File: config.mk
export PLATFORM = asap7
export DESIGN_NAME = lsu_bus_bridge
export DESIGN_NICKNAME = d
export VERILOG_FILES = /design/src/rtl/lsu_pkg.sv /design/src/rtl/lsu_align.sv /design/src/rtl/lsu_bus_bridge.sv
export SDC_FILE = /design/constraint.sdc
export NUM_CORES = 1
export LEC_CHECK = 0
export BUFFER_PORTS_ARGS = -buffer_cell BUFx3_ASAP7_75t_R
export CAP_MARGIN = 20
export CORE_MARGIN = 1.2
export CORE_UTILIZATION = 53
export CORNER = WC
export DETAILED_ROUTE_END_ITERATION = 6
export GPL_TIMING_DRIVEN = 0
export PLACE_DENSITY_LB_ADDON = 0.12
export SLEW_MARGIN = 0
export SYNTH_ARGS = -nofsm -noshare
export SYNTH_HDL_FRONTEND = slang
export SYNTH_SLANG_ARGS = --single-unit
File: constraint.sdc
# times in ps, capacitances in fF
create_clock -name clk -period 550 [get_ports clk]
set_input_delay 27.5 -clock clk [delete_from_list [all_inputs] [get_ports clk]]
set_output_delay 27.5 -clock clk [all_outputs]
set_load 2 [all_outputs]
File: src/rtl/lsu_pkg.sv
// Shared types and constants for the load/store bus bridge.
package lsu_pkg;

  typedef enum logic [1:0] {
    IDLE = 2'd0,
    REQ  = 2'd1,
    DONE = 2'd2
  } lsu_state_e;

  localparam logic [2:0] F3_B  = 3'b000;
  localparam logic [2:0] F3_H  = 3'b001;
  localparam logic [2:0] F3_W  = 3'b010;
  localparam logic [2:0] F3_BU = 3'b100;
  localparam logic [2:0] F3_HU = 3'b101;

  localparam logic [3:0] BE_B = 4'b0001;
  localparam logic [3:0] BE_H = 4'b0011;
  localparam logic [3:0] BE_W = 4'b1111;

  // funct3[1:0] encodes the access size for both loads and stores.
  localparam logic [1:0] SZ_B = 2'b00;
  localparam logic [1:0] SZ_H = 2'b01;

endpackage

File: src/rtl/lsu_align.sv
// Lane steering: store byte enables / replication and load lane select / extension.
module lsu_align
  import lsu_pkg::*;
(
  input  logic [1:0]  st_size,
  input  logic [1:0]  st_off,
  input  logic [31:0] st_wdata,
  output logic [3:0]  st_be,
  output logic [31:0] st_wdata_rep,
  input  logic [2:0]  ld_funct3,
  input  logic [1:0]  ld_off,
  input  logic [31:0] ld_word,
  output logic [31:0] ld_ext
);

  logic [31:0] ld_shift;

  always_comb begin
    st_be = BE_W;
    case (st_size)
      SZ_B:    st_be = BE_B << st_off;
      SZ_H:    st_be = BE_H << st_off;
      default: st_be = BE_W;
    endcase
  end

  for (genvar gi = 0; gi < 4; gi++) begin : g_lane
    assign st_wdata_rep[gi*8 +: 8] =
      (st_size == SZ_B) ? st_wdata[7:0] :
      (st_size == SZ_H) ? st_wdata[(gi % 2)*8 +: 8] :
                          st_wdata[gi*8 +: 8];
  end

  assign ld_shift = ld_word >> {ld_off, 3'b000};

  always_comb begin
    ld_ext = ld_word;
    case (ld_funct3)
      F3_B:    ld_ext = {{24{ld_shift[7]}}, ld_shift[7:0]};
      F3_H:    ld_ext = {{16{ld_shift[15]}}, ld_shift[15:0]};
      F3_BU:   ld_ext = {24'd0, ld_shift[7:0]};
      F3_HU:   ld_ext = {16'd0, ld_shift[15:0]};
      default: ld_ext = ld_word;
    endcase
  end

endmodule

File: src/rtl/lsu_bus_bridge.sv
// Load/store unit: turns core MemRead/MemWrite into a req/ack bus access, stalling the core.
module lsu_bus_bridge
  import lsu_pkg::*;
#(
  parameter int TIMEOUT_CYCLES = 16,
  parameter int CNT_W          = 5
) (
  input  logic        clk,
  input  logic        rst_n,
  input  logic        mem_read,
  input  logic        mem_write,
  input  logic [2:0]  funct3,
  input  logic [31:0] addr,
  input  logic [31:0] wdata,
  output logic [31:0] rdata,
  output logic        stall,
  output logic        fault,
  output logic        bus_req,
  output logic        bus_we,
  output logic [31:0] bus_addr,
  output logic [3:0]  bus_be,
  output logic [31:0] bus_wdata,
  input  logic        bus_ack,
  input  logic        bus_err,
  input  logic [31:0] bus_rdata
);

  localparam logic [CNT_W-1:0] CNT_LAST = CNT_W'(TIMEOUT_CYCLES - 1);
  localparam logic [CNT_W-1:0] CNT_ONE  = CNT_W'(1);

  lsu_state_e        state_q, state_d;
  logic [CNT_W-1:0]  cnt_q, cnt_d;
  logic [31:0]       bus_addr_q, bus_addr_d;
  logic              bus_we_q, bus_we_d;
  logic [3:0]        bus_be_q, bus_be_d;
  logic [31:0]       bus_wdata_q, bus_wdata_d;
  logic [2:0]        f3_q, f3_d;
  logic [1:0]        off_q, off_d;
  logic [31:0]       rdata_q, rdata_d;
  logic              done_fault_q, done_fault_d;

  logic              is_load, is_store, f3_ok, aligned, req_ok;
  logic              stall_c, fault_c;
  logic [3:0]        st_be;
  logic [31:0]       st_wdata_rep, ld_ext;

  lsu_align u_align (
    .st_size      (funct3[1:0]),
    .st_off       (addr[1:0]),
    .st_wdata     (wdata),
    .st_be        (st_be),
    .st_wdata_rep (st_wdata_rep),
    .ld_funct3    (f3_q),
    .ld_off       (off_q),
    .ld_word      (bus_rdata),
    .ld_ext       (ld_ext)
  );

  // Asserting both request lines is treated as an illegal request.
  assign is_load  = mem_read & ~mem_write;
  assign is_store = mem_write & ~mem_read;

  always_comb begin
    f3_ok = 1'b0;
    if (is_load)
      f3_ok = (funct3 == F3_B) || (funct3 == F3_H) || (funct3 == F3_W) ||
              (funct3 == F3_BU) || (funct3 == F3_HU);
    else if (is_store)
      f3_ok = (funct3 == F3_B) || (funct3 == F3_H) || (funct3 == F3_W);
  end

  assign aligned = (funct3[1:0] == SZ_B) ||
                   ((funct3[1:0] == SZ_H) && (addr[0] == 1'b0)) ||
                   (addr[1:0] == 2'b00);
  assign req_ok  = f3_ok & aligned;

  always_comb begin
    state_d      = state_q;
    cnt_d        = cnt_q;
    bus_addr_d   = bus_addr_q;
    bus_we_d     = bus_we_q;
    bus_be_d     = bus_be_q;
    bus_wdata_d  = bus_wdata_q;
    f3_d         = f3_q;
    off_d        = off_q;
    rdata_d      = rdata_q;
    done_fault_d = 1'b0;
    stall_c      = 1'b0;
    fault_c      = 1'b0;
    case (state_q)
      IDLE: begin
        if (mem_read || mem_write) begin
          if (req_ok) begin
            stall_c     = 1'b1;
            state_d     = REQ;
            cnt_d       = '0;
            bus_addr_d  = {addr[31:2], 2'b00};
            bus_we_d    = is_store;
            bus_be_d    = st_be;
            bus_wdata_d = st_wdata_rep;
            f3_d        = funct3;
            off_d       = addr[1:0];
          end else begin
            fault_c = 1'b1;
          end
        end
      end
      REQ: begin
        stall_c = 1'b1;
        cnt_d   = cnt_q + CNT_ONE;
        // An ack in the final allowed cycle wins over the timeout.
        if (bus_ack) begin
          state_d = DONE;
          if (bus_err)
            done_fault_d = 1'b1;
          else if (!bus_we_q)
            rdata_d = ld_ext;
        end else if (cnt_q == CNT_LAST) begin
          state_d      = DONE;
          done_fault_d = 1'b1;
        end
      end
      DONE:    state_d = IDLE;
      default: state_d = IDLE;
    endcase
  end

  always_ff @(posedge clk or negedge rst_n) begin
    if (!rst_n) begin
      state_q      <= IDLE;
      cnt_q        <= '0;
      bus_addr_q   <= '0;
      bus_we_q     <= 1'b0;
      bus_be_q     <= '0;
      bus_wdata_q  <= '0;
      f3_q         <= '0;
      off_q        <= '0;
      rdata_q      <= '0;
      done_fault_q <= 1'b0;
    end else begin
      state_q      <= state_d;
      cnt_q        <= cnt_d;
      bus_addr_q   <= bus_addr_d;
      bus_we_q     <= bus_we_d;
      bus_be_q     <= bus_be_d;
      bus_wdata_q  <= bus_wdata_d;
      f3_q         <= f3_d;
      off_q        <= off_d;
      rdata_q      <= rdata_d;
      done_fault_q <= done_fault_d;
    end
  end

  // Idle-cycle decode is combinational, so force it low while reset is held.
  assign stall     = stall_c & rst_n;
  assign fault     = (fault_c | done_fault_q) & rst_n;
  assign bus_req   = (state_q == REQ);
  assign bus_we    = bus_we_q;
  assign bus_addr  = bus_addr_q;
  assign bus_be    = bus_be_q;
  assign bus_wdata = bus_wdata_q;
  assign rdata     = rdata_q;

endmodule

==> results of run 1 <==
-- sequential cells by signal, summed over array words and instances, names as in the netlist --
name,cells
cnt_q,5
bus_wdata,32
rdata,32
off_q,2
bus_addr,30
state_q,2
f3_q,3
done_fault_q,1
bus_be,4
bus_we,1
-- cells in the mapped netlist --
cell,n
INVx1,141
DFFASRHQNx1,112
AO21x1,72
AND2x2,53
NAND2x1,49
OA211x2,40
BUFx2,39
OA21x2,35
AOI21x1,25
OR3x1,22
AOI22x1,17
OR2x2,9
OR4x1,9
AO32x1,7
BUFx3,7
OA22x2,7
AND3x1,5
NOR2x1,5
OAI21x1,5
BUFx4f,3
AND4x1,2
BUFx6f,2
AND5x2,1
AO22x1,1
AO31x2,1
AOI211x1,1
NAND3x1,1
OAI22x1,1
TIEHIx1,1
TIELOx1,1
-- area by class of cell --
| type | count | area, um2 |
|---|---|---|
| multi-input combinational | 368 | 37.1 |
| tap | 94 | 2.74 |
| clock buffer | 10 | 1.12 |
| fill | 804 | 32.3 |
| sequential | 112 | 42.5 |
| inverter | 141 | 6.17 |
| buffer | 51 | 4.10 |
| timing repair buffer | 389 | 32.0 |
| tie | 114 | 4.99 |
| clock inverter | 6 | 1.47 |
-- cells by family after synthesis --
logic type	count (synthesis)	share of synthesized area [%]
AOI/OAI and AO/OA	212	25.6
buffers and inverters	192	11.4
DFF	112	47.2
other	2	0.0973
and+or+nand+nor	156	15.7
-- repair_timing --
| item | CTS | global route |
|---|---|---|
| hold endpoints to repair | 157 | 6 |
| endpoints found under the setup margin | 0 | 0 |
| hold buffers | 176 | 5 |
-- worst paths after layout --
path                                  to  slack, ps  cells past startpoint
min reg2reg                    rdata[31]         83                      1
max reg2reg                    rdata[25]         64                      8
max in group asynchronous  bus_wdata[12]        429                      6
max                            rdata[25]         64                      8
min                            rdata[27]          6                      5
min in group clk               rdata[20]          7                      5
-- power groups by stage --
stage | Clock, W | Combinational [W] | Sequential (W)
4_1_cts | 0.000106 | 0.000400 | 0.000317
3_3_place_gp | 0 | 0.000378 | 0.000322
2_1_floorplan | 0 | 0.000238 | 0.000317
6_report | 0.000106 | 0.000401 | 0.000318
3_5_place_dp | 0 | 0.000381 | 0.000323
5_1_grt | 0.000113 | 0.000419 | 0.000322
-- metal layers --
| layer | track usage [%] | up-vias | wire [um] |
|---|---|---|---|
| M1 | - | 3088 | - |
| M2 | 25.4 | 4345 | 789 |
| M3 | 25.2 | 686 | 1200 |
| M4 | 4.53 | 140 | 310 |
| M5 | 4.83 | 0 | 134 |
| M6 | 0 | 0 | 0 |
| M7 | 0 | - | 0 |
-- worst min-delay path, stage by stage --
cell and delay (ps):
BUFx2 19, BUFx2 23, BUFx2 23, BUFx5 29
BUFx16f 32
-- stage by stage --
step | hold slack, ps | setup slack (ps) | std cells | total power, W
after floorplan | -0.748 | 106 | 786 | 0.000555
after global placement | 65.3 | 79.2 | 1086 | 0.000700
after detailed placement | 48.1 | 76.9 | 1088 | 0.000703
after CTS | 0.177 | 65.9 | 1280 | 0.000823
after global routing | 1.13 | 49.0 | 1285 | 0.000853
final | 6.20 | 63.5 | 1285 | 0.000825
==> results_dict.tcl, run 1 <==
set metrics [dict create \
    grtUsageTotal_pct 12.3 \
    clk_pin_slew_ps 53 \
    placed_area_um2 116 \
    fin_crit_sh_pct 88.4 \
    maxCapViolCount 0 \
    worst_pin_slew_ps 220 \
    crit_chain "INVx1 -> NAND2x1 -> BUFx3 -> OR4x1 -> BUFx3 -> BUFx3 -> BUFx4f -> AOI22x1" \
    power.density_mw_per_mm2 6240 \
    path_max_fanout 10 \
    slowest_delay_ps 116 \
    wl_per_cell_um 1.90 \
    yosysWarnings 1 \
    synth-seq-cells 112 \
    grt_max_degree 51 \
    ant_nets 0 \
    drt-total-wl_um 2440 \
    path_buf_inv 5 \
    p_sw_w 0.000298 \
    drtIter0Drc 213 \
    postCtsResizedCells 0 \
    place_hpwl_um 1720 \
    dieHeight_um 15.4 \
    setup_viol 0 \
    synth_top_area_share_pct 47.2 \
    port_buffers 206 \
    io_pins 209 \
    gr-total-overflow 0 \
    synth_area_um2 89.9 \
    skew_ps 9.30 \
    cts-root-buf "BUFx4" \
    period_minus_slack_ps 486 \
    postCtsSetupRepairBufs 0 \
    yosysTopAreaCell "DFFASRHQNx1" \
    crit_required_ps 620 \
    clock_latency_ps 102 \
    via_per_inst 6.43 \
    switching_share_pct 36.2 \
    syn_to_final_growth_pct 47.0 \
    grt_pass1_vias 7781 \
    p_clk_share_pct 12.9 \
    vdd_drop_max_mv 1.94 \
    yosys-top-cells-area "DFFASRHQNx1 (47%), AO21x1 (7.0%), INVx1 (6.9%), OA211x2 (5.2%), AND2x2 (5.2%)" \
    rsz0062_at_grt "false" \
    hold_violations 0 \
    globalplace.congestion 0.567 \
    synth_cells 674 \
    cts_tree "built" \
    fin_util_pct 80.4 \
    fin_nets 1291 \
    layout_common_cells "BUFx2 (220), BUFx3 (212), INVx1 (141), DFFASRHQNx1 (112), TIEHIx1 (112)" \
    synth_cell_types 30 \
    crit_type "flip-flop to flip-flop" \
    coreArea_um2 164 \
    drive_above_1_share_pct 50.5 \
    vias 8259 \
    start_kind "flip-flop" \
    p_leak_nw 1410 \
    rr_startpoint "state_q[0]" \
    critPathCaptureType "flip-flop" \
    fin_area_um2 132 \
    fmax_ghz 2.06 \
    max_slew_margin_pct 31.3 \
    placementRows 47 \
    holdCritPathClass "input port to asynchronous set/reset pin" \
    first_pass_iters 4 \
    cts_made_buffers 9 \
    critPathMostFrequentCell "BUFx3" \
    htree_levels 3 \
    clock_path_buffers 2 \
    cts_sinks 112 \
    start_util_pct 54.7 \
    dieWidth_um 15.4 \
    status "finished, final reports clean" \
    critPathLaunch "state_q[0]" \
    pwr-share-comb_pct 48.6 \
    diodes 0 \
    synth.avg_cell_area_um2 0.133 \
    dieArea_um2 238 \
    worstPathArrival_ps 556 \
    seq_area_frac_synth_pct 47.2 \
    drc_errors 0 \
    slew_violations 0 \
    cp_top_family "buffers and inverters" \
    crit_path_top_delay_cell "DFFASRHQNx1" \
    power_frac_seq_pct 38.5 \
    final_common_cell "BUFx2" \
    fin_setup_tns_ps 0 \
    grt_first_pass_wirelength_um 3810 \
    internal_power_w 0.000525 \
]
(Power assumes the default switching activity.)
==> inputs of run 2 (changes only) <==
BUFFER_PORTS_ARGS = default   (was -buffer_cell BUFx3_ASAP7_75t_R)
CORE_UTILIZATION = 64   (was 53)
DONT_BUFFER_PORTS = 1   (was default)
==> results_dict.tcl, run 2 (synthesized netlist as in run 1, its figures left out) <==
set metrics [dict create \
    status "finished, final reports clean" \
    drive_above_1_share_pct 44.6 \
    fin_setup_tns_ps 0 \
    globalplace.congestion 0.594 \
    fin_util_pct 86.8 \
    place_hpwl_um 1680 \
    final_common_cell "BUFx2" \
    period_minus_slack_ps 537 \
    holdCritPathClass "input port to flip-flop" \
    wl_per_cell_um 2.24 \
    power_frac_seq_pct 42.9 \
    grt_max_degree 113 \
    critPathLaunch "state_q[0]" \
    dieWidth_um 14.3 \
    clk_pin_slew_ps 51 \
    vdd_drop_max_mv 3.20 \
    vias 8111 \
    grtUsageTotal_pct 14.2 \
    gr-total-overflow 0 \
    layout_common_cells "BUFx2 (300), INVx1 (141), DFFASRHQNx1 (112), TIEHIx1 (112), AO21x1 (72)" \
    p_clk_share_pct 13.1 \
    port_buffers 0 \
    diodes 0 \
    skew_ps 8.99 \
    syn_to_final_growth_pct 32.0 \
    rsz0062_at_grt "false" \
    clock_latency_ps 101 \
    dieHeight_um 14.3 \
    power.density_mw_per_mm2 6290 \
    reg2reg_slack_ps 13 \
    start_util_pct 65.8 \
    cts-root-buf "BUFx4" \
    rr_startpoint "state_q[0]" \
    maxCapViolCount 0 \
    worstPathArrival_ps 611 \
    start_kind "flip-flop" \
    grt_first_pass_wirelength_um 3740 \
    holdWs_ps 4.40 \
    dieArea_um2 203 \
    switching_share_pct 38.6 \
    internal_power_w 0.000458 \
    pwr-share-comb_pct 44.1 \
    drc_errors 0 \
    coreArea_um2 137 \
    crit_required_ps 625 \
    fin_crit_sh_pct 97.6 \
    max_slew_margin_pct 22.5 \
    setup_viol 0 \
    p_sw_w 0.000288 \
    fmax_ghz 1.86 \
    endpoint "rdata[15]" \
    path_max_fanout 10 \
    drt-total-wl_um 2580 \
    fin_nets 1164 \
    power_w 0.000747 \
    crit_type "flip-flop to flip-flop" \
    grt_pass1_vias 7270 \
    slew_violations 0 \
    drtIter0Drc 261 \
    cts_tree "built" \
    io_pins 209 \
    cts_sinks 112 \
    via_per_inst 7.05 \
    ff2ff_path_depth 10 \
    critPathCaptureType "flip-flop" \
    p_leak_nw 1230 \
    first_pass_iters 4 \
    postCtsSetupRepairBufs 0 \
    htree_levels 3 \
    hold_violations 0 \
    ant_nets 0 \
    r2r_end "rdata[15]" \
    worst_pin_slew_ps 248 \
    placementRows 43 \
    cts_made_buffers 9 \
    clock_path_buffers 2 \
]
[run 2: changes by cell type in the layout (fill, tap and decap cells not counted), sizes merged]
cell	delta
CKINVDC	-2
BUF	-127
INV	+2
[run 2: per-layer routing]
metal,track usage [%],wire length (um),vias up
M1,-,-,2834
M2,26.9,683,4209
M3,30.0,1300,917
M4,7.18,447,149
M5,5.64,143,2
M6,0,0,0
M7,0,0,-
[run 2: power groups by stage]
stage / logic, W / clock network (W) / registers (W)
after floorplan: 0.000238 / 0 / 0.000317
after global placement: 0.000263 / 0 / 0.000322
after detailed placement: 0.000267 / 0 / 0.000324
after CTS: 0.000313 / 0.0000972 / 0.000319
after global routing: 0.000344 / 0.000102 / 0.000323
final: 0.000329 / 0.0000976 / 0.000320
[run 2: how the worst min path moves through the flow]
stage | to | slack, ps | from | cells after the start
after global placement | rdata[26] | 2 | rst_n | 0
after global routing | bus_wdata[11] | -2 | wdata[11] | 4
final | rdata[25] | 4 | bus_rdata[25] | 5
after detailed placement | rdata[28] | 3 | rst_n | 0
after CTS | off_q[0] | -53 | addr[0] | 2
after floorplan | bus_addr[10] | -0.7 | rst_n | 0
[run 2: cell type report]
cell class / count / area [um2]
fill: 509 / 18.0
sequential: 112 / 42.5
tie: 114 / 4.99
buffer: 51 / 4.10
timing repair buffer: 262 / 19.3
inverter: 141 / 6.17
clock buffer: 10 / 0.991
tap: 86 / 2.51
multi-input combinational: 368 / 37.1
clock inverter: 6 / 1.05
[run 2: critical path: stages (launching register included)]
cell	delay, ps
DFFASRHQNx1	118
INVx1	33
NAND2x1	21
INVx1	55
AND4x1	59
BUFx3	43
BUFx2	64
OAI21x1	26
BUFx2	35
OAI22x1	21
BUFx2	33
[run 2: through the flow]
step                worst slack, ps  instances  instance area [um2]
floorplan                       106        786                 94.8
detailed placement             70.2        872                 97.3
finish                         13.4       1150                  119
global route                  0.962       1150                  119
CTS                            20.1       1067                  113
global placement               79.4        872                 97.3
[run 2: what timing repair did]
| item | in CTS | in global routing |
|---|---|---|
| hold buffers | 179 | 83 |
| endpoints found under the hold margin | 213 | 49 |
| endpoints found under the setup margin | 0 | 0 |
==> inputs of run 3 (changes only) <==
SETUP_SLACK_MARGIN = 30.0   (was default)
==> results_dict.tcl, run 3 (synthesized netlist as in run 1, its figures left out) <==
set metrics [dict create \
    status "finished, final reports clean" \
    fin_nets 1169 \
    worstPathArrival_ps 610 \
    drtIter0Drc 230 \
    ant_nets 0 \
    p_leak_nw 1230 \
    clk_pin_slew_ps 50 \
    clock_latency_ps 102 \
    p_clk_share_pct 13.0 \
    period_minus_slack_ps 511 \
    layout_common_cells "BUFx2 (305), INVx1 (141), DFFASRHQNx1 (112), TIEHIx1 (112), AO21x1 (72)" \
    grt_max_degree 113 \
    maxCapViolCount 0 \
    hold_violations 0 \
    max_slew_margin_pct 24.2 \
    fin_area_um2 119 \
    place_hpwl_um 1680 \
    fmax_ghz 1.96 \
    pwr-share-comb_pct 44.1 \
    fill_cells 501 \
    critPathCaptureType "flip-flop" \
    crit_chain "INVx1 -> NAND2x1 -> BUFx6f -> OR4x1 -> BUFx3 -> BUFx4f -> BUFx6f -> AOI21x1 -> BUFx2 -> AOI22x1 -> BUFx2" \
    io_pins 209 \
    cp_top_family "buffers and inverters" \
    crit_required_ps 649 \
    skew_ps 9.12 \
    cts_made_buffers 9 \
    placementRows 43 \
    p_sw_w 0.000288 \
    cts-root-buf "BUFx4" \
    switching_share_pct 38.5 \
    drt-total-wl_um 2590 \
    dieArea_um2 203 \
    rsz0062_at_grt "false" \
    coreArea_um2 137 \
    fin_crit_sh_pct 92.9 \
    slew_violations 0 \
    port_buffers 0 \
    cts_sinks 112 \
    crit_path_top_delay_cell "DFFASRHQNx1" \
    first_pass_iters 4 \
    power_w 0.000747 \
    final_common_cell "BUFx2" \
    syn_to_final_growth_pct 32.4 \
    drive_above_1_share_pct 44.9 \
    start_util_pct 65.8 \
    grt_first_pass_wirelength_um 3740 \
    dieWidth_um 14.3 \
    dr_wl_m3_um 1310 \
    cts_tree "built" \
    holdCritPathClass "input port to flip-flop" \
    wl_m4_um 451 \
    htree_levels 3 \
    vias 8124 \
    setup_viol 0 \
    path_max_fanout 10 \
    power_frac_seq_pct 42.9 \
    crit_type "flip-flop to flip-flop" \
    placed_area_um2 97.3 \
    power.density_mw_per_mm2 6270 \
    dieHeight_um 14.3 \
    slowest_delay_ps 109 \
    clock_path_buffers 2 \
    internal_power_w 0.000458 \
    diodes 0 \
    start_kind "flip-flop" \
    gr-total-overflow 0 \
    grt_pass1_vias 7269 \
    fin_setup_tns_ps 0 \
    worst_pin_slew_ps 242 \
    path_buf_inv 7 \
    via_per_inst 7.03 \
    wl_per_cell_um 2.24 \
    vdd_drop_max_mv 3.18 \
    grtUsageTotal_pct 14.2 \
    drc_errors 0 \
    globalplace.congestion 0.594 \
    wl_m2_um 678 \
]
## run 3: cell count changes in the layout (fill, tap and decap cells not counted)
cell | before | now
BUFx3 | 7 | 6
BUFx6f | 2 | 3
BUFx2 | 300 | 305
## run 3: timing repair
action                                 in CTS  in global routing
endpoints found under the hold margin     213                 50
setup endpoints to repair                   0                  8
hold buffers                              178                 84
setup buffers                               0                  5
## run 3: layer usage
| metal | track usage [%] | vias to the layer above | part of all wire [%] |
|---|---|---|---|
| M2 | 26.9 | 4185 | 26 |
| M5 | 5.64 | 0 | 5.7 |
| M6 | 0 | 0 | 0 |
| M4 | 7.18 | 151 | 17 |
| M3 | 30.0 | 944 | 51 |
| M1 | - | 2844 | - |
| M7 | 0 | - | 0 |
## run 3: final timing paths
kind | startpoint | endpoint | slack [ps] | cells after the start
worst max-delay path | state_q[0] | rdata[28] | 39 | 11
worst min-delay path | wdata[11] | bus_wdata[11] | 5 | 4
worst max register to register | state_q[0] | rdata[28] | 39 | 11
worst min register to register | bus_wdata[19] | bus_wdata[19] | 84 | 1
max in group asynchronous | rst_n | state_q[1] | 437 | 4
min in group asynchronous | rst_n | rdata[4] | 28 | 4
## run 3: final cells by class
type / count / area (um2) / share of cell area, %
clock inverter: 6 / 1.05 / 0.881
clock buffer: 10 / 0.991 / 0.832
timing repair buffer: 267 / 19.7 / 16.5
inverter: 141 / 6.17 / 5.18
tie: 114 / 4.99 / 4.19
buffer: 51 / 4.16 / 3.49
multi-input combinational: 368 / 37.1 / 31.2
sequential: 112 / 42.5 / 35.6
tap: 86 / 2.51 / 2.11
## run 3: power groups by stage
stage | sequential (W) | combinational [W] | clock (W)
final | 0.000320 | 0.000330 | 0.0000971
after global routing | 0.000323 | 0.000345 | 0.000102
after CTS | 0.000319 | 0.000312 | 0.0000972
after detailed placement | 0.000324 | 0.000267 | 0
after global placement | 0.000322 | 0.000263 | 0
after floorplan | 0.000317 | 0.000238 | 0
## run 3: tightest hold or removal path, stage by stage
cell,delay (ps)
BUFx2,23
OR2x2,33
AO21x1,29
OA21x2,23
## run 3: per-stage QoR
step | setup WS [ps] | hold WS (ps) | utilization, % | cells
floorplan | 106 | -0.748 | - | 786
global placement | 79.4 | 2.42 | 71.2 | 872
detailed placement | 70.2 | 2.76 | 71.2 | 872
CTS | 34.0 | -53.0 | 82.4 | 1066
global route | 26.5 | -1.74 | 87.1 | 1155
finish | 39.1 | 4.99 | 87.1 | 1155
